This design was run with a modified .lib file in place of the original IHP SG13G2 PDK's. Gate delays, capacitances and power were changed (see the excerpt below), so these are not the results of the original IHP SG13G2. The PDK's .lef, .gds and wire RC files are unchanged.

==> src/rtl/mc_ctrl_pkg.sv <==
// Shared encodings for the multi-cycle control unit: opcodes, FSM states,
// datapath mux selects and the per-state control word decode.
package mc_ctrl_pkg;

  localparam logic [6:0] OP_LOAD   = 7'b0000011;
  localparam logic [6:0] OP_STORE  = 7'b0100011;
  localparam logic [6:0] OP_RTYPE  = 7'b0110011;
  localparam logic [6:0] OP_ITYPE  = 7'b0010011;
  localparam logic [6:0] OP_BRANCH = 7'b1100011;
  localparam logic [6:0] OP_JAL    = 7'b1101111;
  localparam logic [6:0] OP_JALR   = 7'b1100111;
  localparam logic [6:0] OP_SYSTEM = 7'b1110011;

  typedef enum logic [3:0] {
    S_IF       = 4'd0,
    S_ID       = 4'd1,
    S_MEM_ADDR = 4'd2,
    S_MEM_RD   = 4'd3,
    S_MEM_WR   = 4'd4,
    S_WB_MEM   = 4'd5,
    S_EX_R     = 4'd6,
    S_EX_I     = 4'd7,
    S_WB_ALU   = 4'd8,
    S_BR       = 4'd9,
    S_JAL      = 4'd10,
    S_JALR_EX  = 4'd11,
    S_JALR_WB  = 4'd12,
    S_ECALL    = 4'd13,
    S_HALT     = 4'd14,
    S_ILLEGAL  = 4'd15
  } state_t;

  typedef enum logic [1:0] {
    ALU_ADD    = 2'b00,
    ALU_BRANCH = 2'b01,
    ALU_RTYPE  = 2'b10,
    ALU_ITYPE  = 2'b11
  } alu_op_t;

  typedef enum logic [1:0] {
    SRCA_PC     = 2'b00,
    SRCA_RS1    = 2'b01,
    SRCA_OLD_PC = 2'b10
  } alu_src_a_t;

  typedef enum logic [1:0] {
    SRCB_REG  = 2'b00,
    SRCB_FOUR = 2'b01,
    SRCB_IMM  = 2'b10
  } alu_src_b_t;

  typedef enum logic [1:0] {
    WB_ALUOUT = 2'b00,
    WB_MDR    = 2'b01,
    WB_PC     = 2'b10
  } wb_sel_t;

  typedef struct packed {
    logic       fetch;
    logic       pc_write;
    logic       pc_write_cond;
    logic       i_or_d;
    logic       mem_read;
    logic       mem_write;
    logic       reg_write;
    logic       pc_source;
    logic       is_ecall;
    logic       is_halted;
    logic       illegal_inst;
    alu_src_a_t alu_src_a;
    alu_src_b_t alu_src_b;
    alu_op_t    alu_op;
    wb_sel_t    wb_sel;
  } ctrl_t;

  function automatic state_t dispatch(logic [6:0] op);
    state_t s;
    case (op)
      OP_LOAD, OP_STORE: s = S_MEM_ADDR;
      OP_RTYPE:          s = S_EX_R;
      OP_ITYPE:          s = S_EX_I;
      OP_BRANCH:         s = S_BR;
      OP_JAL:            s = S_JAL;
      OP_JALR:           s = S_JALR_EX;
      OP_SYSTEM:         s = S_ECALL;
      default:           s = S_ILLEGAL;
    endcase
    return s;
  endfunction

  // Moore control word; the fetch flag lets the top qualify ir_write/pc_write with mem_ready.
  function automatic ctrl_t decode(state_t s);
    ctrl_t c;
    c = '0;
    case (s)
      S_IF: begin
        c.fetch     = 1'b1;
        c.mem_read  = 1'b1;
        c.alu_src_b = SRCB_FOUR;
      end
      S_ID: begin
        c.alu_src_a = SRCA_OLD_PC;
        c.alu_src_b = SRCB_IMM;
      end
      S_MEM_ADDR, S_JALR_EX: begin
        c.alu_src_a = SRCA_RS1;
        c.alu_src_b = SRCB_IMM;
      end
      S_MEM_RD: begin
        c.mem_read = 1'b1;
        c.i_or_d   = 1'b1;
      end
      S_MEM_WR: begin
        c.mem_write = 1'b1;
        c.i_or_d    = 1'b1;
      end
      S_WB_MEM: begin
        c.reg_write = 1'b1;
        c.wb_sel    = WB_MDR;
      end
      S_EX_R: begin
        c.alu_src_a = SRCA_RS1;
        c.alu_src_b = SRCB_REG;
        c.alu_op    = ALU_RTYPE;
      end
      S_EX_I: begin
        c.alu_src_a = SRCA_RS1;
        c.alu_src_b = SRCB_IMM;
        c.alu_op    = ALU_ITYPE;
      end
      S_WB_ALU: begin
        c.reg_write = 1'b1;
        c.wb_sel    = WB_ALUOUT;
      end
      S_BR: begin
        c.alu_src_a     = SRCA_RS1;
        c.alu_src_b     = SRCB_REG;
        c.alu_op        = ALU_BRANCH;
        c.pc_write_cond = 1'b1;
        c.pc_source     = 1'b1;
      end
      S_JAL, S_JALR_WB: begin
        c.pc_write  = 1'b1;
        c.pc_source = 1'b1;
        c.reg_write = 1'b1;
        c.wb_sel    = WB_PC;
      end
      S_ECALL:   c.is_ecall = 1'b1;
      S_HALT:    c.is_halted = 1'b1;
      S_ILLEGAL: begin
        c.is_halted    = 1'b1;
        c.illegal_inst = 1'b1;
      end
      default: c = '0;
    endcase
    return c;
  endfunction

endpackage

==> src/rtl/mc_control_unit_if.sv <==
// Control bundle between the multi-cycle control unit (master) and the
// datapath (slave): instruction/memory status in, datapath controls out.
interface mc_control_unit_if;
  import mc_ctrl_pkg::*;

  logic [6:0] opcode;
  logic       mem_ready;
  logic       halt_req;

  logic       pc_write;
  logic       pc_write_cond;
  logic       i_or_d;
  logic       mem_read;
  logic       mem_write;
  logic       ir_write;
  logic       reg_write;
  logic       pc_source;
  alu_src_a_t alu_src_a;
  alu_src_b_t alu_src_b;
  alu_op_t    alu_op;
  wb_sel_t    wb_sel;
  logic       is_ecall;
  logic       is_halted;
  logic       illegal_inst;

  modport master (
    input  opcode, mem_ready, halt_req,
    output pc_write, pc_write_cond, i_or_d, mem_read, mem_write, ir_write,
           reg_write, pc_source, alu_src_a, alu_src_b, alu_op, wb_sel,
           is_ecall, is_halted, illegal_inst
  );

  modport slave (
    output opcode, mem_ready, halt_req,
    input  pc_write, pc_write_cond, i_or_d, mem_read, mem_write, ir_write,
           reg_write, pc_source, alu_src_a, alu_src_b, alu_op, wb_sel,
           is_ecall, is_halted, illegal_inst
  );
endinterface

==> src/rtl/mc_control_unit.sv <==
// Multi-cycle RV32 control FSM: sequences fetch/decode/execute/writeback,
// drives the datapath control word and counts retired instructions.
module mc_control_unit
  import mc_ctrl_pkg::*;
#(
  parameter int MEM_HANDSHAKE = 1,
  parameter int CNT_W         = 32
) (
  input  logic             clk,
  input  logic             reset,
  mc_control_unit_if.master bus,
  output logic [CNT_W-1:0] instret
);

  state_t           state_q, state_d;
  logic [CNT_W-1:0] instret_q, instret_d;
  ctrl_t            ctrl_q, ctrl_d;
  logic             mem_ready_eff;

  assign mem_ready_eff = (MEM_HANDSHAKE != 0) ? bus.mem_ready : 1'b1;

  // Next state, retire count and the control word for the state being entered.
  always_comb begin
    state_d = state_q;
    case (state_q)
      S_IF:       if (mem_ready_eff) state_d = S_ID;
      S_ID:       state_d = dispatch(bus.opcode);
      S_MEM_ADDR: state_d = (bus.opcode == OP_STORE) ? S_MEM_WR : S_MEM_RD;
      S_MEM_RD:   if (mem_ready_eff) state_d = S_WB_MEM;
      S_MEM_WR:   if (mem_ready_eff) state_d = S_IF;
      S_WB_MEM:   state_d = S_IF;
      S_EX_R:     state_d = S_WB_ALU;
      S_EX_I:     state_d = S_WB_ALU;
      S_WB_ALU:   state_d = S_IF;
      S_BR:       state_d = S_IF;
      S_JAL:      state_d = S_IF;
      S_JALR_EX:  state_d = S_JALR_WB;
      S_JALR_WB:  state_d = S_IF;
      S_ECALL:    state_d = bus.halt_req ? S_HALT : S_IF;
      S_HALT:     state_d = S_HALT;
      S_ILLEGAL:  state_d = S_ILLEGAL;
      default:    state_d = S_IF;
    endcase

    instret_d = instret_q;
    if (state_d == S_IF && state_q != S_IF)
      instret_d = instret_q + {{(CNT_W-1){1'b0}}, 1'b1};

    if (reset) begin
      state_d   = S_IF;
      instret_d = '0;
    end

    ctrl_d = decode(state_d);
  end

  always_ff @(posedge clk) begin
    state_q   <= state_d;
    instret_q <= instret_d;
    ctrl_q    <= ctrl_d;
  end

  // ir_write and the fetch-side pc_write fire only on the cycle memory delivers the word.
  assign bus.ir_write      = ctrl_q.fetch & mem_ready_eff;
  assign bus.pc_write      = ctrl_q.pc_write | (ctrl_q.fetch & mem_ready_eff);
  assign bus.pc_write_cond = ctrl_q.pc_write_cond;
  assign bus.i_or_d        = ctrl_q.i_or_d;
  assign bus.mem_read      = ctrl_q.mem_read;
  assign bus.mem_write     = ctrl_q.mem_write;
  assign bus.reg_write     = ctrl_q.reg_write;
  assign bus.pc_source     = ctrl_q.pc_source;
  assign bus.alu_src_a     = ctrl_q.alu_src_a;
  assign bus.alu_src_b     = ctrl_q.alu_src_b;
  assign bus.alu_op        = ctrl_q.alu_op;
  assign bus.wb_sel        = ctrl_q.wb_sel;
  assign bus.is_ecall      = ctrl_q.is_ecall;
  assign bus.is_halted     = ctrl_q.is_halted;
  assign bus.illegal_inst  = ctrl_q.illegal_inst;
  assign instret           = instret_q;

endmodule

==> src/flat_wrapper.sv <==
// flat-port wrapper written by rule: the top's interface ports become plain ports
module mc_control_unit_flat import mc_ctrl_pkg::*;
#(
  parameter int MEM_HANDSHAKE = 1,
  parameter int CNT_W         = 32
)
  (clk, reset, instret, bus_opcode, bus_mem_ready, bus_halt_req, bus_pc_write, bus_pc_write_cond, bus_i_or_d, bus_mem_read, bus_mem_write, bus_ir_write, bus_reg_write, bus_pc_source, bus_alu_src_a, bus_alu_src_b, bus_alu_op, bus_wb_sel, bus_is_ecall, bus_is_halted, bus_illegal_inst);
  mc_control_unit_if bus_i ();
  input  logic clk;
  input  logic reset;
  output logic [CNT_W-1:0] instret;
  input wire logic [$bits(bus_i.opcode)-1:0] bus_opcode;
  input wire logic [$bits(bus_i.mem_ready)-1:0] bus_mem_ready;
  input wire logic [$bits(bus_i.halt_req)-1:0] bus_halt_req;
  output wire logic [$bits(bus_i.pc_write)-1:0] bus_pc_write;
  output wire logic [$bits(bus_i.pc_write_cond)-1:0] bus_pc_write_cond;
  output wire logic [$bits(bus_i.i_or_d)-1:0] bus_i_or_d;
  output wire logic [$bits(bus_i.mem_read)-1:0] bus_mem_read;
  output wire logic [$bits(bus_i.mem_write)-1:0] bus_mem_write;
  output wire logic [$bits(bus_i.ir_write)-1:0] bus_ir_write;
  output wire logic [$bits(bus_i.reg_write)-1:0] bus_reg_write;
  output wire logic [$bits(bus_i.pc_source)-1:0] bus_pc_source;
  output wire logic [$bits(bus_i.alu_src_a)-1:0] bus_alu_src_a;
  output wire logic [$bits(bus_i.alu_src_b)-1:0] bus_alu_src_b;
  output wire logic [$bits(bus_i.alu_op)-1:0] bus_alu_op;
  output wire logic [$bits(bus_i.wb_sel)-1:0] bus_wb_sel;
  output wire logic [$bits(bus_i.is_ecall)-1:0] bus_is_ecall;
  output wire logic [$bits(bus_i.is_halted)-1:0] bus_is_halted;
  output wire logic [$bits(bus_i.illegal_inst)-1:0] bus_illegal_inst;
  assign bus_i.opcode = bus_opcode;
  assign bus_i.mem_ready = bus_mem_ready;
  assign bus_i.halt_req = bus_halt_req;
  assign bus_pc_write = bus_i.pc_write;
  assign bus_pc_write_cond = bus_i.pc_write_cond;
  assign bus_i_or_d = bus_i.i_or_d;
  assign bus_mem_read = bus_i.mem_read;
  assign bus_mem_write = bus_i.mem_write;
  assign bus_ir_write = bus_i.ir_write;
  assign bus_reg_write = bus_i.reg_write;
  assign bus_pc_source = bus_i.pc_source;
  assign bus_alu_src_a = bus_i.alu_src_a;
  assign bus_alu_src_b = bus_i.alu_src_b;
  assign bus_alu_op = bus_i.alu_op;
  assign bus_wb_sel = bus_i.wb_sel;
  assign bus_is_ecall = bus_i.is_ecall;
  assign bus_is_halted = bus_i.is_halted;
  assign bus_illegal_inst = bus_i.illegal_inst;
  mc_control_unit #(.MEM_HANDSHAKE(MEM_HANDSHAKE), .CNT_W(CNT_W)) u_core (.clk(clk), .reset(reset), .bus(bus_i), .instret(instret));
endmodule
==> config.mk <==
export PLATFORM = ihp-sg13g2
export DESIGN_NAME = mc_control_unit_flat
export DESIGN_NICKNAME = d
export VERILOG_FILES = /design/src/rtl/mc_ctrl_pkg.sv /design/src/rtl/mc_control_unit_if.sv /design/src/rtl/mc_control_unit.sv /design/src/flat_wrapper.sv
export SDC_FILE = /design/constraint.sdc
export NUM_CORES = 1
export LEC_CHECK = 0
export BUFFER_PORTS_ARGS = -buffer_cell sg13g2_buf_2
export CAP_MARGIN = 25
export CORE_ASPECT_RATIO = 1.5
export CORE_MARGIN = 30
export CORE_UTILIZATION = 45
export CTS_CLUSTER_SIZE = 6
export DETAILED_ROUTE_END_ITERATION = 8
export GPL_ROUTABILITY_DRIVEN = 0
export GPL_TIMING_DRIVEN = 0
export LIB_FILES = /design/modified/sg13g2_stdcell_typ_1p20V_25C.lib
export PLACE_DENSITY = 0.79
export SETUP_SLACK_MARGIN = 0.5
export SLEW_MARGIN = 10
export SYNTH_ARGS = -nofsm -noshare
export SYNTH_HDL_FRONTEND = slang
export SYNTH_SLANG_ARGS = --single-unit
==> constraint.sdc <==
create_clock -name clk -period 2 [get_ports clk]
set_input_delay 0.1 -clock clk [delete_from_list [all_inputs] [get_ports clk]]
set_output_delay 0.1 -clock clk [all_outputs]
set_load 0.02 [all_outputs]
==> ihp-sg13g2_excerpts/config.mk <==
# Some lines of ihp-sg13g2/config.mk
# The design's config.mk overrides what is set with ?=.
export DONT_USE_CELLS += \
sg13g2_lgcp_1 \
sg13g2_sighold \
sg13g2_slgcp_1 \
sg13g2_dfrbp_2
export CORE_MARGIN ?= 17.5
export PLACE_DENSITY ?= 0.65
export MIN_ROUTING_LAYER    ?= Metal2
export MAX_ROUTING_LAYER    ?= Metal5
==> ihp-sg13g2_excerpts/tech.lef <==
# Some lines of ihp-sg13g2/lef/sg13g2_tech.lef
LAYER Metal1
  TYPE ROUTING ;
  DIRECTION HORIZONTAL ;
  PITCH 0.42 ;
  WIDTH 0.16 ;
END Metal1
LAYER Metal2
  TYPE ROUTING ;
  DIRECTION VERTICAL ;
  PITCH 0.48 ;
  WIDTH 0.20 ;
END Metal2
LAYER Metal3
  TYPE ROUTING ;
  DIRECTION HORIZONTAL ;
  PITCH 0.42 ;
  WIDTH 0.20 ;
END Metal3
LAYER Metal4
  TYPE ROUTING ;
  DIRECTION VERTICAL ;
  PITCH 0.48 ;
  WIDTH 0.20 ;
END Metal4
LAYER Metal5
  TYPE ROUTING ;
  DIRECTION HORIZONTAL ;
  PITCH 0.42 ;
  WIDTH 0.20 ;
END Metal5
# Some lines of ihp-sg13g2/lef/sg13g2_stdcell.lef
SITE CoreSite
  CLASS CORE ;
  SIZE 0.48 BY 3.78 ;
END CoreSite
==> ihp-sg13g2_excerpts/setRC.tcl <==
# Some lines of ihp-sg13g2/setRC.tcl
# Resistance in kohm and capacitance in pF, per um of wire. Final timing uses extracted values instead.
set_layer_rc -layer Metal2 -resistance 2.53519E-03 -capacitance 1.69121E-04
set_layer_rc -layer Metal3 -resistance 1.54329E-03 -capacitance 1.82832E-04
set_layer_rc -layer Metal4 -resistance 6.31424E-04 -capacitance 1.66454E-04
set_layer_rc -layer Metal5 -resistance 6.84051E-04 -capacitance 8.57431E-05
set_wire_rc -signal -resistance 2.07259E-03 -capacitance 1.73072E-04
set_wire_rc -clock -resistance 2.48603E-03 -capacitance 1.44812E-04
==> ihp-sg13g2_excerpts/modified/cells.lib <==
/* modified .lib: these are not the original PDK's values */
/* Excerpt of the modified library that the flow read. Cells: for some kinds of gate, the type with
   the most instances after synthesis of the first run. It also covers part of the worst setup path
   after layout of the first run. Delay tables are given for some arcs of that path, cut to the rows
   and columns near its slews and loads. Further tables are examples, with their first few index
   points only. Other cells, attributes and tables are omitted. */
/* /design/modified/sg13g2_stdcell_typ_1p20V_25C.lib (modified) */
library (sg13g2_stdcell_typ_1p20V_25C) {
  delay_model : table_lookup;
  capacitive_load_unit (1,pf);
  leakage_power_unit : "1pW";
  time_unit : "1ns";
  voltage_unit : "1V";
  nom_voltage : 1.2;
  power_lut_template (POWER_7x7ds1) {
    variable_1 : input_transition_time;
    variable_2 : total_output_net_capacitance;
  }
  lu_table_template (TIMING_DELAY_7x7ds1) {
    variable_1 : input_net_transition;
    variable_2 : total_output_net_capacitance;
  }
  power_lut_template (passive_POWER_7x1ds1) {
    variable_1 : input_transition_time;
  }
  cell (sg13g2_a21oi_1) {
    area : 9.072;
    cell_leakage_power : 74.41;
    pin (Y) {
      direction : "output";
      function : "!((A1*A2)+B1)";
      timing () {
        related_pin : "A2";
        timing_sense : negative_unate;
        timing_type : combinational;
        cell_fall (TIMING_DELAY_7x7ds1) {
          index_1 ("0.0966, 0.174, 0.3294, 0.6408");
          index_2 ("0.001, 0.0234");
          values ( \
            "0.0645474, 0.156269", \
            "0.0813958, 0.185051", \
            "0.10483, 0.232519", \
            "0.136697, 0.306892" \
          );
        }
      }
    }
    pin (A1) {
      direction : "input";
      capacitance : 0.00280295;
    }
    pin (A2) {
      direction : "input";
      capacitance : 0.00283603;
    }
    pin (B1) {
      direction : "input";
      capacitance : 0.00267681;
    }
  }
  cell (sg13g2_and2_1) {
    area : 9.072;
    cell_leakage_power : 70.1811;
    pin (X) {
      direction : "output";
      function : "(A*B)";
      timing () {
        related_pin : "A";
        timing_sense : positive_unate;
        timing_type : combinational;
        cell_rise (TIMING_DELAY_7x7ds1) {
          index_1 ("0.0186, 0.0966, 0.174");
          index_2 ("0.001, 0.0234, 0.039");
          values ( \
            "0.0881757, 0.179659, 0.237784", \
            "0.130988, 0.223766, 0.28179", \
            "0.159083, 0.252959, 0.311284" \
          );
        }
      }
    }
    pin (A) {
      direction : "input";
      capacitance : 0.00246628;
    }
    pin (B) {
      direction : "input";
      capacitance : 0.00246004;
    }
  }
  cell (sg13g2_buf_1) {
    area : 7.2576;
    cell_leakage_power : 58.468;
    pin (X) {
      direction : "output";
      function : "A";
      timing () {
        related_pin : "A";
        timing_sense : positive_unate;
        timing_type : combinational;
        cell_fall (TIMING_DELAY_7x7ds1) {
          index_1 ("0.0186, 0.0966, 0.174");
          index_2 ("0.001, 0.0234");
          values ( \
            "0.0711427, 0.145653", \
            "0.1154, 0.191884", \
            "0.142318, 0.220676" \
          );
        }
      }
    }
    pin (A) {
      direction : "input";
      capacitance : 0.00215022;
    }
  }
  cell (sg13g2_dfrbpq_1) {
    area : 48.9888;
    cell_leakage_power : 214.417;
    pin (Q) {
      direction : "output";
      function : "IQ";
    }
    pin (CLK) {
      direction : "input";
      capacitance : 0.00218805;
      internal_power () {
        rise_power (passive_POWER_7x1ds1) {
          index_1 ("0.0186, 0.0966");
          values ( \
            "0.0185586, 0.0179096" \
          );
        }
      }
    }
    pin (D) {
      direction : "input";
      capacitance : 0.0011215;
    }
    pin (RESET_B) {
      direction : "input";
      capacitance : 0.00401846;
    }
    ff (IQ,IQN) {
      clear : "RESET_B'";
      clocked_on : "CLK";
      next_state : "D";
    }
  }
  cell (sg13g2_dfrbpq_2) {
    area : 50.8032;
    pin (Q) {
      direction : "output";
      function : "IQ";
      timing () {
        related_pin : "CLK";
        timing_sense : non_unate;
        timing_type : rising_edge;
        cell_fall (TIMING_DELAY_7x7ds1) {
          index_1 ("0.0186, 0.0966");
          index_2 ("0.001, 0.0468");
          values ( \
            "0.248526, 0.341462", \
            "0.304516, 0.397344" \
          );
        }
      }
    }
    pin (CLK) {
      direction : "input";
      capacitance : 0.00219546;
    }
    pin (D) {
      direction : "input";
      capacitance : 0.00112439;
    }
    pin (RESET_B) {
      direction : "input";
      capacitance : 0.00405327;
    }
    ff (IQ,IQN) {
      clear : "RESET_B'";
      clocked_on : "CLK";
      next_state : "D";
    }
  }
  cell (sg13g2_inv_1) {
    area : 5.4432;
    cell_leakage_power : 53.5527;
    pin (Y) {
      direction : "output";
      function : "!(A)";
      timing () {
        related_pin : "A";
        timing_sense : negative_unate;
        timing_type : combinational;
        cell_rise (TIMING_DELAY_7x7ds1) {
          index_1 ("0.0186, 0.0966");
          index_2 ("0.001, 0.0234, 0.039");
          values ( \
            "0.01748, 0.0721624, 0.108916", \
            "0.0338584, 0.108272, 0.146491" \
          );
        }
      }
    }
    pin (A) {
      direction : "input";
      capacitance : 0.00186384;
    }
  }
  cell (sg13g2_mux2_1) {
    area : 18.144;
    cell_leakage_power : 123.169;
    pin (X) {
      direction : "output";
      function : "(!S*A0)+(S*A1)";
      timing () {
        related_pin : "A0";
        timing_sense : positive_unate;
        timing_type : combinational;
        cell_rise (TIMING_DELAY_7x7ds1) {
          index_1 ("0.0186, 0.0966");
          index_2 ("0.001, 0.0234, 0.039");
          values ( \
            "0.0769849, 0.1458, 0.189055", \
            "0.111591, 0.18073, 0.22408" \
          );
        }
      }
    }
    pin (A0) {
      direction : "input";
      capacitance : 0.0020298;
    }
    pin (A1) {
      direction : "input";
      capacitance : 0.00210577;
    }
    pin (S) {
      direction : "input";
      capacitance : 0.00368673;
    }
  }
  cell (sg13g2_nand2_1) {
    area : 7.2576;
    cell_leakage_power : 51.1847;
    pin (Y) {
      direction : "output";
      function : "!(A*B)";
    }
    pin (A) {
      direction : "input";
      capacitance : 0.00196243;
    }
    pin (B) {
      direction : "input";
      capacitance : 0.00202512;
    }
  }
  cell (sg13g2_nand4_1) {
    area : 10.8864;
    pin (Y) {
      direction : "output";
      function : "!(A*B*C*D)";
      timing () {
        related_pin : "A";
        timing_sense : negative_unate;
        timing_type : combinational;
        cell_fall (TIMING_DELAY_7x7ds1) {
          index_1 ("0.0186, 0.0966");
          index_2 ("0.001, 0.0234");
          values ( \
            "0.0565708, 0.233848", \
            "0.082451, 0.266806" \
          );
        }
      }
    }
    pin (A) {
      direction : "input";
      capacitance : 0.0019523;
    }
    pin (B) {
      direction : "input";
      capacitance : 0.00204703;
    }
    pin (C) {
      direction : "input";
      capacitance : 0.00205977;
    }
    pin (D) {
      direction : "input";
      capacitance : 0.00203955;
    }
  }
  cell (sg13g2_nor2_1) {
    area : 7.2576;
    cell_leakage_power : 33.1694;
    pin (Y) {
      direction : "output";
      function : "!(A+B)";
      internal_power () {
        related_pin : "B";
        rise_power (POWER_7x7ds1) {
          index_1 ("0.0186, 0.0966, 0.174");
          index_2 ("0.001, 0.0234");
          values ( \
            "0.00373583, 0.00443458", \
            "0.00359632, 0.00401096", \
            "0.00385403, 0.00397397" \
          );
        }
      }
    }
    pin (A) {
      direction : "input";
      capacitance : 0.0022197;
    }
    pin (B) {
      direction : "input";
      capacitance : 0.00213091;
    }
  }
  cell (sg13g2_nor4_2) {
    area : 21.7728;
    pin (Y) {
      direction : "output";
      function : "!(A+B+C+D)";
      timing () {
        related_pin : "D";
        timing_sense : negative_unate;
        timing_type : combinational;
        cell_rise (TIMING_DELAY_7x7ds1) {
          index_1 ("0.0186, 0.0966, 0.174");
          index_2 ("0.001, 0.0468");
          values ( \
            "0.0790777, 0.431691", \
            "0.109902, 0.464224", \
            "0.132601, 0.498902" \
          );
        }
      }
    }
    pin (A) {
      direction : "input";
      capacitance : 0.00420398;
    }
    pin (B) {
      direction : "input";
      capacitance : 0.00417353;
    }
    pin (C) {
      direction : "input";
      capacitance : 0.0041406;
    }
    pin (D) {
      direction : "input";
      capacitance : 0.0040398;
    }
  }
  cell (sg13g2_o21ai_1) {
    area : 9.072;
    cell_leakage_power : 77.2504;
    pin (Y) {
      direction : "output";
      function : "!((A1+A2)*B1)";
      timing () {
        related_pin : "A1";
        timing_sense : negative_unate;
        timing_type : combinational;
        cell_rise (TIMING_DELAY_7x7ds1) {
          index_1 ("0.0186, 0.0966");
          index_2 ("0.001, 0.0234");
          values ( \
            "0.106278, 0.355567", \
            "0.151604, 0.407091" \
          );
        }
      }
      internal_power () {
        related_pin : "B1";
        rise_power (POWER_7x7ds1) {
          index_1 ("0.0186, 0.0966, 0.174");
          index_2 ("0.001, 0.0234");
          values ( \
            "0.00288265, 0.00375682", \
            "0.0026216, 0.00335506", \
            "0.00287399, 0.00310884" \
          );
        }
      }
    }
    pin (A1) {
      direction : "input";
      capacitance : 0.00289953;
    }
    pin (A2) {
      direction : "input";
      capacitance : 0.00287292;
    }
    pin (B1) {
      direction : "input";
      capacitance : 0.00276028;
    }
  }
  cell (sg13g2_or3_1) {
    area : 12.7008;
    cell_leakage_power : 54.8653;
    pin (X) {
      direction : "output";
      function : "(A+B+C)";
    }
    pin (A) {
      direction : "input";
      capacitance : 0.00199756;
    }
    pin (B) {
      direction : "input";
      capacitance : 0.00194628;
    }
    pin (C) {
      direction : "input";
      capacitance : 0.00185037;
    }
  }
  cell (sg13g2_or4_1) {
    area : 14.5152;
    pin (X) {
      direction : "output";
      function : "(A+B+C+D)";
      timing () {
        related_pin : "C";
        timing_sense : positive_unate;
        timing_type : combinational;
        cell_fall (TIMING_DELAY_7x7ds1) {
          index_1 ("0.0186, 0.0966");
          index_2 ("0.001, 0.0234");
          values ( \
            "0.229408, 0.34897", \
            "0.264774, 0.385217" \
          );
        }
      }
    }
    pin (A) {
      direction : "input";
      capacitance : 0.00199264;
    }
    pin (B) {
      direction : "input";
      capacitance : 0.00192281;
    }
    pin (C) {
      direction : "input";
      capacitance : 0.00189758;
    }
    pin (D) {
      direction : "input";
      capacitance : 0.00183436;
    }
  }
  cell (sg13g2_tiehi) {
    area : 7.2576;
    cell_leakage_power : 31.3557;
    pin (L_HI) {
      direction : "output";
      function : "1";
    }
  }
  cell (sg13g2_xnor2_1) {
    area : 14.5152;
    cell_leakage_power : 75.9591;
    pin (Y) {
      direction : "output";
      function : "!(A^B)";
      timing () {
        related_pin : "A";
        timing_sense : non_unate;
        timing_type : combinational;
        cell_rise (TIMING_DELAY_7x7ds1) {
          index_1 ("0.0186, 0.0966, 0.174");
          index_2 ("0.001, 0.0234, 0.039");
          values ( \
            "0.0489565, 0.167773, 0.248712", \
            "0.073744, 0.196725, 0.277991", \
            "0.0891425, 0.22173, 0.303699" \
          );
        }
      }
    }
    pin (A) {
      direction : "input";
      capacitance : 0.00359795;
    }
    pin (B) {
      direction : "input";
      capacitance : 0.00325652;
    }
  }
}
The following results are with the modified .lib, not the original.
# Yosys cells after proc, flatten, opt, wreduce, memory -nomap -nowiden
# Index checks and enable logic that the tools add are counted.
[word_totals]
register_bits = 55
latch_bits = 0
ramBits = 0
mem_bits_ro = 0
word_cells = 97
n_memories = 0
[classes]
add_sub_neg = 1
n_mul = 0
n_div = 0
order_cmp = 0
eq_ne = 38
shift = 0
muxes = 23
bitwise_logic = 2
n_reduce_logical = 16
[op_table]
columns = ["op", "count"]
rows = [
  ["equality test 4 bit (second input constant)", 16],
  ["case mux 4 bit (11 select lines)", 1],
  ["adder 32 x 1 -> 32 bit (second input constant)", 1],
  ["equality test 4 x 3 -> 1 bit (second input constant)", 8],
  ["equality test 7 bit (second input constant)", 4],
  ["case mux 4 bit (7 select lines)", 1],
  ["2-to-1 mux 4 bit", 5],
  ["equality test 4 x 2 -> 1 bit (second input constant)", 4],
  ["equality test 7 x 6 -> 1 bit (second input constant)", 2],
  ["zero test 4 bit", 3],
  ["case mux 2 bit (2 select lines)", 3],
  ["OR reduction 2 bit", 6],
  ["2-to-1 mux 1 bit", 11],
  ["OR reduction 5 bit", 2],
  ["equality test 4 x 1 -> 1 bit (second input constant)", 2],
  ["OR reduction 4 bit", 2],
  ["equality test 7 x 2 -> 1 bit (second input constant)", 1],
  ["equality test 7 x 5 -> 1 bit (second input constant)", 1],
  ["case mux 2 bit (3 select lines)", 1],
  ["nonzero test 4 bit", 1],
  ["2-to-1 mux 3 bit", 1],
  ["OR reduction 3 bit", 1],
  ["bitwise AND 1 bit", 1],
  ["logical AND 1 bit", 1],
  ["bitwise OR 1 bit", 1],
]

# Depth between registers and ports, before layout
# Gate-level depths: netlist of the first run.
[logic_depth]
word_depth = 8
depth_mapped = 11
depth_no_buf = 7

# Worst setup path after synthesis of the first run
# OpenSTA, ideal clock, no wires.
[synth_timing]
path_kind = "register -> register"
from = "reg u_core.state_q[3]"
to = "reg u_core.instret_q[24], in the netlist u_core.instret[24]"
setup_time_ns = 0.186
t_arrival_ns = 1.734
required_ns = 1.814
slack_ns = 0.080
stages_incl_launch_ff = 11
n_path_buf = 3
period_less_slack_ns = 1.920
cell_sequence = "dfrbpq_1 -> or4_1 -> o21ai_1 -> a221oi_1 -> nand4_1 -> buf_2 -> or4_1 -> buf_4 -> buf_8 -> or3_1 -> a21oi_1"
[synth_between]
elab_chain_cells = 5
[synth_lines]
columns = ["item", "line_no", "text"]
rows = [
  ["from (decl)", "mc_control_unit.sv:15", "state_t state_q, state_d;"],
  ["from (signal assigned)", "mc_control_unit.sv:58", "state_q <= state_d;"],
  ["equality test 4 x 3 -> 1 bit / equality test 4 bit (equally long branches)", "mc_control_unit.sv:25", "case (state_q)"],
  ["OR reduction 5 bit (no line) / OR reduction 2 bit (equally long branches)", "-", ""],
  ["case mux 4 bit (11 select lines)", "mc_control_unit.sv:25", ""],
  ["zero test 4 bit", "mc_control_unit.sv:46", "if (state_d == S_IF && state_q != S_IF)"],
  ["logical AND 1 bit (*)", "mc_control_unit.sv:46", ""],
  ["to (signal assigned)", "mc_control_unit.sv:59", "instret_q <= instret_d;"],
  ["to (decl)", "mc_control_unit.sv:16", "logic [CNT_W-1:0] instret_q, instret_d;"],
]
# Every way passes the cells marked *; elsewhere a longest branch is shown, timed or not.
# A chain may end at the register's enable or synchronous reset.

# Worst setup path after layout of the first run
[layout_timing]
from = "reg u_core.state_q[0]"
to = "reg u_core.instret_q[21], in the netlist u_core.instret[21]"
# Same word-level chain as after synthesis.

# Use of the excerpt's cells after synthesis of the first run
[synth_cells_by_type]
columns = ["cell", "count", "total_area_um2"]
rows = [
  ["dfrbpq_1", 55, 2694.4],
  ["nor2_1", 36, 261.3],
  ["o21ai_1", 28, 254.0],
  ["a21oi_1", 25, 226.8],
  ["buf_1", 20, 145.2],
  ["nand2_1", 20, 145.2],
  ["or3_1", 19, 241.3],
  ["xnor2_1", 15, 217.7],
  ["inv_1", 15, 81.6],
  ["nand4_1", 8, 87.1],
  ["and2_1", 8, 72.6],
  ["or4_1", 4, 58.1],
  ["mux2_1", 2, 36.3],
  ["nor4_2", 1, 21.8],
  ["tiehi", 1, 7.3],
  ["other types (15)", 84, 872.6],
  ["total", 341, 5423.1],
]

# Worst setup path after layout of the first run, arc by arc
# Extracted parasitics: loads include the wires, and delays are computed at the effective capacitance, not at the whole load.
[layout_launch]
path_kind = "register -> register"
launch_clock_arrival_ns = 0.3209
[layout_arcs]
columns = ["cell", "pins", "edge_in_out", "input_wire_delay_ns", "input_transition_ns", "load_cap_pF", "arc_delay_ns", "out_arrival_ns"]
rows = [
  ["dfrbpq_2", "CLK->Q", "rise->fall", 0.0000, 0.0589, 0.0245, 0.3247, 0.6456],
  ["buf_8", "A->X", "fall->fall", 0.0006, 0.0745, 0.0202, 0.1303, 0.7765],
  ["nand2b_1", "A_N->Y", "fall->fall", 0.0001, 0.0334, 0.0053, 0.0861, 0.8627],
  ["nor4_2", "D->Y", "fall->rise", 0.0000, 0.0476, 0.0122, 0.1769, 1.0396],
  ["or2_1", "A->X", "rise->rise", 0.0001, 0.2105, 0.0066, 0.1968, 1.2366],
  ["nand4_1", "A->Y", "rise->fall", 0.0001, 0.0577, 0.0042, 0.0953, 1.3320],
  ["buf_2", "A->X", "fall->fall", 0.0000, 0.0949, 0.0139, 0.1540, 1.4860],
  ["buf_1", "A->X", "fall->fall", 0.0002, 0.0476, 0.0034, 0.0955, 1.5818],
  ["or4_1", "C->X", "fall->fall", 0.0000, 0.0291, 0.0165, 0.3166, 1.8984],
  ["buf_8", "A->X", "fall->fall", 0.0003, 0.1205, 0.0260, 0.1577, 2.0564],
  ["buf_8", "A->X", "fall->fall", 0.0003, 0.0384, 0.0110, 0.1026, 2.1592],
  ["o21ai_1", "A1->Y", "fall->rise", 0.0001, 0.0276, 0.0090, 0.2006, 2.3599],
  ["a21oi_1", "A2->Y", "rise->fall", 0.0001, 0.1929, 0.0037, 0.0973, 2.4573],
]
[layout_path_end]
t_arrival_ns = 2.4574
required_ns = 2.1456
slack_ns = -0.3118

The following results are with the modified .lib, not the original.
==> impl_summary.md, run 1 <==
Yosys
The post-synthesis area per instance is 15.90 um^2. The number of library cell types mapped by synthesis is 30. Synthesis inferred 55 register bits. The synthesized design devotes to its leading area cell type about 50% of total area.

For this run, the number of Yosys warnings is 1. Synthesis handed over a netlist of 341 instances. After synthesis, the cell types taking the most area are dfrbpq_1 (50%), nor2_1 (4.8%), o21ai_1 (4.7%), or3_1 (4.4%), a21oi_1 (4.2%). Summing every instance area after synthesis gives 5423 um^2.

The share of the Yosys chip area taken by registers is 49.68%. The biggest area consumer among synthesized cells is dfrbpq_1.

Outcome
The final reports fail on setup timing. The flow ran to the end, but the final reports show violations.

STA
The hold violation total from the final report came to 0. The highest achievable clock rate is 432.6 MHz. The final critical-path required period is 2.312 ns. For the pin with the worst max-slew slack, the measured transition is 0.3008 ns. The max-fanout violation count came to 0.

Setup violations remaining at the end of the flow were counted as 34. The final max-slew violation count is 0. After layout, the worst setup slack is -0.3118 ns. Setup repair after global routing could not meet its margin everywhere.

Hold timing on the final database bottoms out at a slack of between 0.07 and 0.08 ns. The clock skew after layout is around 0.014 ns. Summed over all failing endpoints, the final setup total negative slack is -4.550 ns. The headroom to the max-slew limit is 88.00%. Dividing the final minimum period by the clock period gives 115.6%.

Final layout
The proportion of layout cells with a drive suffix above 1 is 27.56%. The library cells used most frequently in the layout, excluding fill and tap cells, are buf_2 (70), buf_1 (60), tiehi (55). The layout-stage area growth over the synthesis result is 42.29%.

The library cell used most frequently in the layout, excluding fill and tap cells, is buf_2. The antenna diode instance count is 0. The final instance area is 7717 um^2. The filler-free cell count of the finished design is 537. The net count of the finished layout is 543. The final design utilization is between 60% and 70%.

Placed design
The number of buffer cells added on primary ports is 61. The pre-CTS worst setup slack is -0.6361 ns. The HPWL after detailed placement is between 9000 and 10000 um. The total placed cells including tap cells is 473. The cell area after placement is 6613 um^2.

GRT
The number of global-route vias before repair is about 2900. The number of antenna violations at the first check in global routing is 0. The maximum number of pins on one net before global-route repair is 9. In the global route stage, overall resource usage came out at just under 6%. The total overflow left after global routing is 0.

The first global-routing pass estimated 19140 um of wire.

Drt
The count of unresolved DRC violations after routing is 0. The count of nets left with antenna violations once routing finished came out at 0. The final routed wirelength across all metal layers is approximately 12000 um. After detailed routing, the number of vias per cell comes to 5.570. After the first detailed-routing iteration, the DRC count stood at 199. Dividing the detail-routed wire length by the instance count gives 23.23 um. The total via count after detailed routing is ~3000. The number of optimization iterations in the first detailed-route pass is 4.

Worst setup path
In this run the worst path has a maximum fanout of 4. The standard cell with the maximum stage delay on the critical path is dfrbpq_2. The buffering stage count on the worst path with inverters included is 5. The required time of the critical path is 2.15 ns. The critical path class is flop to flop.

The largest delay contributor family on the critical path is simple AND/OR/NAND/NOR gates. The largest single stage delay on the critical path is roughly 0.32 ns. The cell seen most often among critical-path stages is buf_8. The nature of the critical path endpoint is a flop. The worst setup path is launched from a flop.

Walking the worst path, the cells encountered are buf_8 > nand2b_1 > nor4_2 > or2_1 > nand4_1 > buf_2 > buf_1 > or4_1 > buf_8 > buf_8 > o21ai_1 > a21oi_1. STA puts the critical path data arrival time at 2.46 ns.

CTS
The total CTS buffers is 9. The clock net in this run drives a total of 55 sinks. Clock latency on the worst-skew pair, taken at its later pin, is 0.34 ns. The maximum number of buffers from clock root to sink is 2.

In this run the number of H-tree levels came out at 3. The CTS tree is done. After clock tree synthesis, the clock-pin slew on the worst setup and hold paths is 0.07 ns. The root buffer cell is buf_4.

Power
The static leakage power is approximately 160 nW. The final total power is 4.967 mW. VDD sags by at most 0.007927 V. The total power density per cell area is 643.7 nW/um^2.

Floorplanning
The initial utilization of the core area, before any placement, comes to 45.91%. The chip height is 194.5 um. The width of the die is 149.6 um. The total area inside the core boundary comes to between 10000 and 15000 um^2.

For this design the top-level I/O count stands at 62. The number of cell rows is 35. The area enclosed by the die boundary is 29100 um^2. The total number of tap cells is 0.

Run
The tool flagged a number of max-cap violations equal to 0.

Min path
The path class of the tightest hold or removal check is input pin to flop.
==> final timing paths <==
check	startpoint	end	slack, ns	cells past startpoint
worst max register to register	u_core.state_q[0]$_DFF_P_	u_core.instret[21]$_SDFFE_PP0P_	-0.31	12
worst max-delay path	u_core.state_q[0]$_DFF_P_	u_core.instret[21]$_SDFFE_PP0P_	-0.31	12
worst min register to register	u_core.instret[5]$_SDFFE_PP0P_	u_core.instret[5]$_SDFFE_PP0P_	0.45	2
worst min-delay path	reset	u_core.bus.alu_src_b[0]$_SDFF_PN0_	0.07	3
==> synthesized netlist by cell type, drive strengths merged <==
master,count
nor4,12
nand3,13
o21ai,28
inv,15
a21o,1
and3,2
tiehi,1
nand2b,10
nand2,20
nor2b,9
a22oi,4
or3,19
nor2,36
buf,27
or2,9
or4,4
nor3,8
and4,2
a21oi,25
nand3b,4
mux2,2
and2,8
dfrbpq,55
xnor2,15
nand4,8
a221oi,4
==> state kept, by name, indices dropped and copies added, names as in the netlist, 2 cells and up <==
register and flops:
u_core.bus.wb_sel 2, u_core.bus.alu_src_a 2, u_core.state_q 4, u_core.bus.alu_op 2
u_core.instret 32, u_core.ctrl_q 2, u_core.bus.alu_src_b 2
==> layout make-up <==
| class | instances | area [um^2] |
|---|---|---|
| fill | 575 | 4095 |
| buffer | 27 | 328.4 |
| multi-input combinational | 243 | 2598 |
| clock inverter | 6 | 32.66 |
| timing repair buffer | 126 | 1421 |
| sequential | 55 | 2713 |
| clock buffer | 10 | 139.7 |
| tie | 55 | 399.2 |
| inverter | 15 | 85.28 |
==> routing by layer <==
| metal | routed length (um) | share of wire (%) | up-vias | GRT usage, % |
|---|---|---|---|---|
| Metal5 | 6 | 0.048 | - | 0 |
| Metal4 | 926 | 7.4 | 4 | 0.7634 |
| Metal3 | 4520 | 36 | 127 | 7.412 |
| Metal2 | 7024 | 56 | 1301 | 15.98 |
| Metal1 | - | - | 1559 | - |
==> where the power goes <==
part	switching, mW	internal, mW	total (mW)
combinational	0.773	0.950	1.72
sequential	0.0401	2.81	2.85
clock	0.212	0.180	0.392
==> kinds of logic after synthesis <==
kind of cell | share of synthesized area (%)
muxes | 0.6691
other | 0.1338
xor gates and xnor gates | 4.015
and+or+nand+nor | 28.71
DFF | 49.68
buffers and inverters | 5.822
AOI/OAI and AO/OA | 10.97
==> repair_timing <==
| action | CTS | global route |
|---|---|---|
| pin swaps | 30 | 20 |
| setup endpoints to repair | 55 | 55 |
| setup buffers | 31 | 17 |
| gates resized for setup | 67 | 16 |
| hold buffers | 0 | 0 |
==> worst min-delay path, stage by stage <==
cell and delay, ns:
buf_2 0.09, inv_1 0.08, o21ai_1 0.08
Power figures use the tool's default switching activity.
==> inputs of run 2 (changes only) <==
--- a/config.mk
+++ b/config.mk
@@ -9,13 +9,13 @@
 export CAP_MARGIN = 25
 export CORE_ASPECT_RATIO = 1.5
 export CORE_MARGIN = 30
-export CORE_UTILIZATION = 45
+export CORE_UTILIZATION = 50
 export CTS_CLUSTER_SIZE = 6
 export DETAILED_ROUTE_END_ITERATION = 8
 export GPL_ROUTABILITY_DRIVEN = 0
 export GPL_TIMING_DRIVEN = 0
 export LIB_FILES = /design/modified/sg13g2_stdcell_typ_1p20V_25C.lib
-export PLACE_DENSITY = 0.79
+export PLACE_DENSITY = 0.86
 export SETUP_SLACK_MARGIN = 0.5
 export SLEW_MARGIN = 10
 export SYNTH_ARGS = -nofsm -noshare
The following results are with the modified .lib, not the original.
==> run 2 against run 1 <==
  * The run still ends with setup timing unresolved
  * Largest cell class unchanged
  * First-iteration DRC count increased by 23%
  * Sequential power about the same
  * Global-route usage is 0.78 points higher
  * Power is 4.4% higher
  * Critical path type unchanged
  * Via count rose by 6.6%
  * Design area is 1.5% higher
  * Final cell count rose by 0.56%
  * Sequential share of layout area decreased by 0.53 points
  * Clock power hardly changed
  * Critical path depth is 8 higher
  * Clock skew is 0.0018 ns higher
==> impl_summary.md, run 2 (synthesis results as in run 1) <==
Outcome
The run finished, with violations left. The checks that failed: setup timing.

Worst setup path
The data arrival time at the worst-slack endpoint is 2.71 ns (+0.25 ns). On the critical path, the stage with the largest delay is an instance of dfrbpq_2. In this run the critical register-to-register path is launched from u_core.state_q[0]$_DFF_P_.

The largest stage delay on the critical path is 0.32 ns (about the same). The required time of the critical path is 2.15 ns (about the same). The category of the worst setup path launch point is a flop. The nature of the critical path endpoint is a flop. The largest delay contributor family on the critical path is buffers and inverters. The worst-case reg-to-reg path depth came to 20 (+8). The maximum net fanout on the critical path came to 6 (+2). The capturing point of the worst reg2reg path is u_core.instret[2]$_SDFFE_PP0P_. The worst setup path is of the flop to flop kind. The minimum setup slack among reg-to-reg paths came to -0.57 ns (-0.25 ns).

Traced cell by cell, the critical path runs through buf_8 > buf_16 > nor4_2 > nor2b_2 > buf_1 > buf_2 > buf_2 > buf_1 > buf_1 > buf_1 > buf_1 > buf_1 > buf_1 > buf_1 > buf_1 > buf_2 > nand2_2 > nor3_2 > xnor2_1 > nor2_2. The buffering stage count on the worst path with inverters included is 14 (+9). The most numerous cell type found on the critical path is buf_1.

CTS
The CTS clock-pin slew for the worst setup and hold paths is 0.07 ns (about the same). Clock tree synthesis selected as its root buffer the cell buf_4. The clock latency on the worst-skew pair is 0.34 ns (about the same). The count of clock tree sinks was 55 (unchanged). The CTS tree is done. The level count of the clock H-tree is 3 (unchanged). The total CTS buffers is 9 (unchanged). The maximum number of buffers from clock root to sink is 2 (unchanged).

Final layout
The count of fill cells added during filler insertion is 425 (-26%). The library cell used most frequently in the layout, excluding fill and tap cells, is buf_2. The proportion of layout cells with a drive suffix above 1 is 28.70% (+1.1 points). The flip-flop count of the largest register after layout came to 32 (unchanged). The layout-stage area growth over the synthesis result is 44.46%. The net total in the final layout is 546 (+0.55%).

In the layout the commonest cells are buf_2 (77), buf_1 (55), tiehi (55). The filler-free cell count of the finished design came to 540 (+0.56%). The antenna diode instance count is 0 (unchanged).

Floorplanning
The number of placed I/O pins was 62 (unchanged). The chip height is 187.6 um (-3.5%). The total number of tap cells is 0 (unchanged). The number of cell rows came to 33 (-5.7%). The area enclosed by the die boundary is 27200 um^2 (-6.5%). The width of the die is 145.0 um (-3.1%). The starting utilization of the core area was 51.46% (+5.5 points).

The floorplan core area came to 10540 um^2 (-11%).

Min path
The class of the worst hold path is input pin to flop. The startpoint identified for the worst hold timing path is reset. The cell count of the worst hold path is 3 (unchanged). The worst hold path terminates at u_core.state_q[2]$_DFF_P_.

STA
The worst-margin pin slew is 0.3049 ns (+0.004018 ns). The hold violation total from the final report came to 0 (unchanged). The highest achievable clock rate is 389.6 MHz (-9.9%).

The count of endpoints failing setup in the final report came to 51 (+50%). The slack of the critical path is -0.5666 ns (-0.2548 ns). The headroom to the max-slew limit is 87.84% (-0.16 points). The clock skew after layout came to 0.01623 ns (+0.001785 ns). The final critical-path required period is 2.567 ns (+0.2548 ns).

Setup repair after global routing could not meet its margin everywhere. The final max-slew violation count was 0 (unchanged). The post-route clock period utilization is 128.3% (+13 points). The max-fanout violation count was 0 (unchanged).

Power
The static leakage power is 121.0 nW (-25%). The peak supply drop is 0.006060 V (-24%). The total power density per cell area is 661.9 nW/um^2 (+2.8%). The final total power is 5.185 mW (+4.4%).

Drt
The count of unresolved DRC violations after routing is 0 (unchanged). The length of routed Metal4 wiring is 1184 um (+28%). The Metal3 layer wire length in the routed design is 4903 um (+8.5%). The total via count after detailed routing is 3189 (+6.6%). The post-route Metal2 wirelength is 7845 um (+12%). The final routed wirelength across all metal layers is 13950 um (+12%). The detailed-route vias per instance is 5.906 (+6.0%).

The routed wirelength normalized by instance count is 25.83 um (+11%). The number of optimization iterations in the first detailed-route pass was 4 (unchanged). The count of nets left with antenna violations after detail routing is 0 (unchanged). The initial DRC count came to 244 (+23%). The uppermost layer routed is Metal5.

GRT
The number of global-route vias before repair was 2941 (+2.0%). The maximum number of pins on one net before global-route repair is 9 (unchanged). The total routing usage reported by global routing is 6.592% (+0.78 points). The number of antenna violations at the first check in global routing was 0 (unchanged). The global-route wire length before repair came to 20450 um (+6.8%). The total congestion overflow was 0 (unchanged).

Placed design
The total placed cells including tap cells is 473 (unchanged). The final HPWL from detailed placement is 9190 um (+2.0%). The number of buffer cells added on primary ports was 61 (unchanged).

Run
The number of max-capacitance violations reported came to 0 (unchanged).
==> run 2: worst max-delay path by stage <==
stage	startpoint	endpoint	slack [ns]	depth (start not counted)
after floorplan	u_core.state_q[0]$_DFF_P_	u_core.instret[18]$_SDFFE_PP0P_	0.15	10
after detailed placement	u_core.state_q[0]$_DFF_P_	u_core.instret[16]$_SDFFE_PP0P_	-0.62	13
after global placement	bus_opcode[2]	u_core.instret[18]$_SDFFE_PP0P_	-0.13	9
after global routing	u_core.state_q[0]$_DFF_P_	u_core.instret[2]$_SDFFE_PP0P_	-0.69	20
final	u_core.state_q[0]$_DFF_P_	u_core.instret[2]$_SDFFE_PP0P_	-0.57	20
after CTS	u_core.state_q[1]$_DFF_P_	u_core.instret[16]$_SDFFE_PP0P_	-0.27	13
==> run 2: final cells by class <==
class	count	area, um^2	area share [%]
buffer	27	344.7	4.400
clock buffer	10	139.7	1.783
clock inverter	6	32.66	0.4169
inverter	15	88.91	1.135
multi-input combinational	243	2609	33.30
sequential	55	2713	34.62
tie	55	399.2	5.095
timing repair buffer	129	1508	19.25
==> run 2: tightest hold or removal path, delay by kind of cell <==
family / cells / cell delay, ns
buffers and inverters: 2 / 0.16
AND/OR/NAND/NOR: 1 / 0.11
==> run 2: per-layer routing <==
layer | global-route usage [%] | up-vias
Metal1 | - | 1557
Metal4 | 0.7511 | 4
Metal2 | 19.20 | 1447
Metal3 | 7.835 | 181
Metal5 | 0 | -
==> run 2: power by group <==
group	switching (mW)	total, mW	internal, mW
clock	0.213	0.393	0.180
combinational	0.835	1.94	1.11
sequential	0.0374	2.85	2.81
==> run 2: through the flow <==
stage | area (um^2) | utilization (%) | TNS, ns | hold WS [ns] | setup slack, ns
after global routing | 7835 | 74.35 | -20.40 | 0.06258 | -0.6908
after global placement | 6490 | 61.59 | -1.059 | 0.4125 | -0.1314
after floorplan | 5937 | - | 0 | 0.2681 | 0.1541
final | 7835 | 74.35 | -13.96 | 0.07686 | -0.5666
after CTS | 7659 | 72.68 | -4.943 | 0.07112 | -0.2680
after detailed placement | 6613 | 62.76 | -12.74 | 0.4179 | -0.6179
==> run 2: timing repair <==
item                                    CTS  global route
hold buffers                              0             0
pin swaps                                33            12
endpoints found under the setup margin   55            55
resized for setup                        69            23
setup buffers                            42             9
==> inputs of run 3 (changes only) <==
--- a/config.mk
+++ b/config.mk
@@ -9,13 +9,14 @@
 export CAP_MARGIN = 25
 export CORE_ASPECT_RATIO = 1.5
 export CORE_MARGIN = 30
-export CORE_UTILIZATION = 50
+export CORE_UTILIZATION = 40
+export CTS_BUF_LIST = sg13g2_buf_4
 export CTS_CLUSTER_SIZE = 6
 export DETAILED_ROUTE_END_ITERATION = 8
 export GPL_ROUTABILITY_DRIVEN = 0
 export GPL_TIMING_DRIVEN = 0
 export LIB_FILES = /design/modified/sg13g2_stdcell_typ_1p20V_25C.lib
-export PLACE_DENSITY = 0.86
+export PLACE_DENSITY = 0.73
 export SETUP_SLACK_MARGIN = 0.5
 export SLEW_MARGIN = 10
 export SYNTH_ARGS = -nofsm -noshare
The following results are with the modified .lib, not the original.
==> run 3 against run 2 <==
  * The flow still finishes with violations (setup timing)
  * Hold slack worse by 0.012 ns
  * Design area rose by 0.53%
  * Clock skew is 0.0073 ns lower
  * Sequential power about the same
  * Largest cell class unchanged
==> impl_summary.md, run 3 (synthesis results as in run 1) <==
GRT
The maximum number of pins on one net before global-route repair came to 9 (unchanged). The total congestion overflow was 0 (unchanged). The total routing usage reported by global routing is 5.449% (-1.1 points). The number of antenna violations at the first check in global routing was 0 (unchanged).

The number of global-route vias before repair is 2896 (-1.5%). The global-route wire length before repair is 19270 um (-5.8%).

Power
The final total power was 5.128 mW (-1.1%). The total power density per cell area is 651.0 nW/um^2 (-1.6%). The static leakage power is 204.1 nW (+69%). The peak supply drop is 0.006583 V (+8.6%).

Final layout
The top cell types in the final layout, fill and taps aside, are buf_2 (74), buf_1 (64), tiehi (55). The layout-stage area growth over the synthesis result is 45.23%. Leaving out fill and tap cells, the most frequent cell in the layout is buf_2. The flip-flop count of the largest register after layout is 32 (unchanged). The final instance area is 7876 um^2 (+0.53%). The net total in the final layout is 554 (+1.5%). The final design utilization is 59.56% (-15 points). The antenna diode instance count came to 0 (unchanged). The proportion of layout cells with a drive suffix above 1 is 29.54% (+0.84 points).

Placed design
The final HPWL from detailed placement is 9178 um (-0.12%). The number of buffer cells added on primary ports was 61 (unchanged). The cell area after placement is 6613 um^2 (unchanged).

Outcome
The final reports fail on setup timing. The run finished, with violations left.

STA
The final max-slew violation count was 0 (unchanged). The total negative setup slack is -8.999 ns (+4.957 ns). The hold violation total from the final report is 0 (unchanged). The worst hold slack was 0.06469 ns (-0.01216 ns).

The clock skew after layout came to 0.008973 ns (-0.007257 ns). The count of endpoints failing setup in the final report was 49 (-3.9%). The final critical-path required period is 2.326 ns (-0.2405 ns). The highest achievable clock rate was 429.9 MHz (+10%).

Setup repair after global routing could not meet its margin everywhere. The post-route clock period utilization is 116.3% (-12 points). The slack of the critical path was -0.3261 ns (+0.2405 ns).

The worst-margin pin slew came to 0.3092 ns (+0.004295 ns). The headroom to the max-slew limit came to 87.67% (-0.17 points). The max-fanout violation count is 0 (unchanged).

CTS
The number of hold-repair buffers added at the cts stage is 0 (unchanged). The count of clock tree sinks is 55 (unchanged). The CTS tree is done. The total CTS buffers is 9 (unchanged). The CTS clock-pin slew for the worst setup and hold paths is 0.07 ns (about the same). The level count of the clock H-tree came to 3 (unchanged).

The maximum number of buffers from clock root to sink is 2 (unchanged). The clock latency on the worst-skew pair is 0.34 ns (about the same). Clock tree synthesis selected as its root buffer the cell buf_4.

Floorplanning
The chip height was 202.6 um (+8.0%). The area enclosed by the die boundary is 31420 um^2 (+16%). The total number of tap cells came to 0 (unchanged).

The starting utilization of the core area was 41.01% (-10 points). The number of cell rows is 37 (+12%). The floorplan core area is 13230 um^2 (+26%). The width of the die came to 155.1 um (+6.9%).

The number of placed I/O pins is 62 (unchanged).

Run
The number of max-capacitance violations reported is 0 (unchanged).

Worst setup path
STA classifies the critical path endpoint as a flop. The data arrival time at the worst-slack endpoint is 2.49 ns (-0.22 ns). The maximum net fanout on the critical path came to 8 (+2). The worst setup path is of the flop to flop kind.

The required time of the critical path came to 2.17 ns (+0.02 ns). STA classifies the critical path startpoint as a flop.

Drt
The detailed-route vias per instance came to 5.495 (-6.9%). The final routed wirelength across all metal layers is 12640 um (-9.4%). The count of nets left with antenna violations after detail routing is 0 (unchanged). The number of optimization iterations in the first detailed-route pass is 4 (unchanged). The initial DRC count is 148 (-39%).

The total via count after detailed routing is 2995 (-6.1%). The count of unresolved DRC violations after routing is 0 (unchanged). The routed wirelength normalized by instance count is 23.19 um (-10%).

Min path
In this run the worst hold path is classified as input pin to flop.
-- run 3: cell count changes in the layout (fill, tap and decap cells not counted), sizes merged --
cell,delta
inv,-2
buf,+7
-- run 3: final cells by class --
class / instances / area, um^2
fillers: 696 / 5349
flip-flops and latches: 55 / 2713
multi-input cells: 243 / 2631
repair buffers: 137 / 1530
tie cells: 55 / 399.2
plain buffers: 27 / 366.5
clock buffers: 9 / 130.6
inverters: 15 / 85.28
clock inverters: 4 / 21.77
-- run 3: worst max-delay path, stage by stage, from the launching register on --
cell	delay, ns
dfrbpq_2	0.32
buf_2	0.13
buf_8	0.10
or4_1	0.12
o21ai_1	0.11
a221oi_1	0.17
nand4_1	0.15
buf_2	0.17
or4_1	0.28
buf_8	0.15
buf_16	0.10
buf_16	0.10
or3_1	0.17
a21oi_1	0.07
-- run 3: per-stage QoR --
| step | cells | worst slack, ns |
|---|---|---|
| finish | 545 | -0.3261 |
| global route | 545 | -0.5128 |
| CTS | 528 | -0.2380 |
| detailed placement | 473 | -0.6547 |
| global placement | 456 | -0.1925 |
| floorplan | 395 | 0.1541 |
-- run 3: what timing repair did --
item	CTS	global route
pin swaps	23	30
setup endpoints to repair	55	55
setup buffers	42	17
resized for setup	62	42
-- run 3: final timing paths --
check / to / cells after the start / slack (ns) / start
worst min-delay path: u_core.ctrl_q[18]$_DFF_P_ / 3 / 0.06 / reset
worst min register to register: u_core.instret[9]$_SDFFE_PP0P_ / 2 / 0.44 / u_core.instret[9]$_SDFFE_PP0P_
worst max register to register: u_core.instret[24]$_SDFFE_PP0P_ / 13 / -0.33 / u_core.state_q[0]$_DFF_P_
worst max-delay path: u_core.instret[24]$_SDFFE_PP0P_ / 13 / -0.33 / u_core.state_q[0]$_DFF_P_
-- run 3: metal layers --
layer / vias to the layer above / wire (um) / global-route usage, %
Metal1: 1578 / - / -
Metal2: 1310 / 7183 / 14.96
Metal3: 107 / 4857 / 7.481
Metal4: 0 / 598 / 0.1425
Metal5: - / 0 / 0
-- run 3: power breakdown --
group | internal, mW | switching (mW) | total [mW]
Sequential | 2.81 | 0.0385 | 2.85
Combinational | 1.12 | 0.786 | 1.90
Clock | 0.166 | 0.209 | 0.375
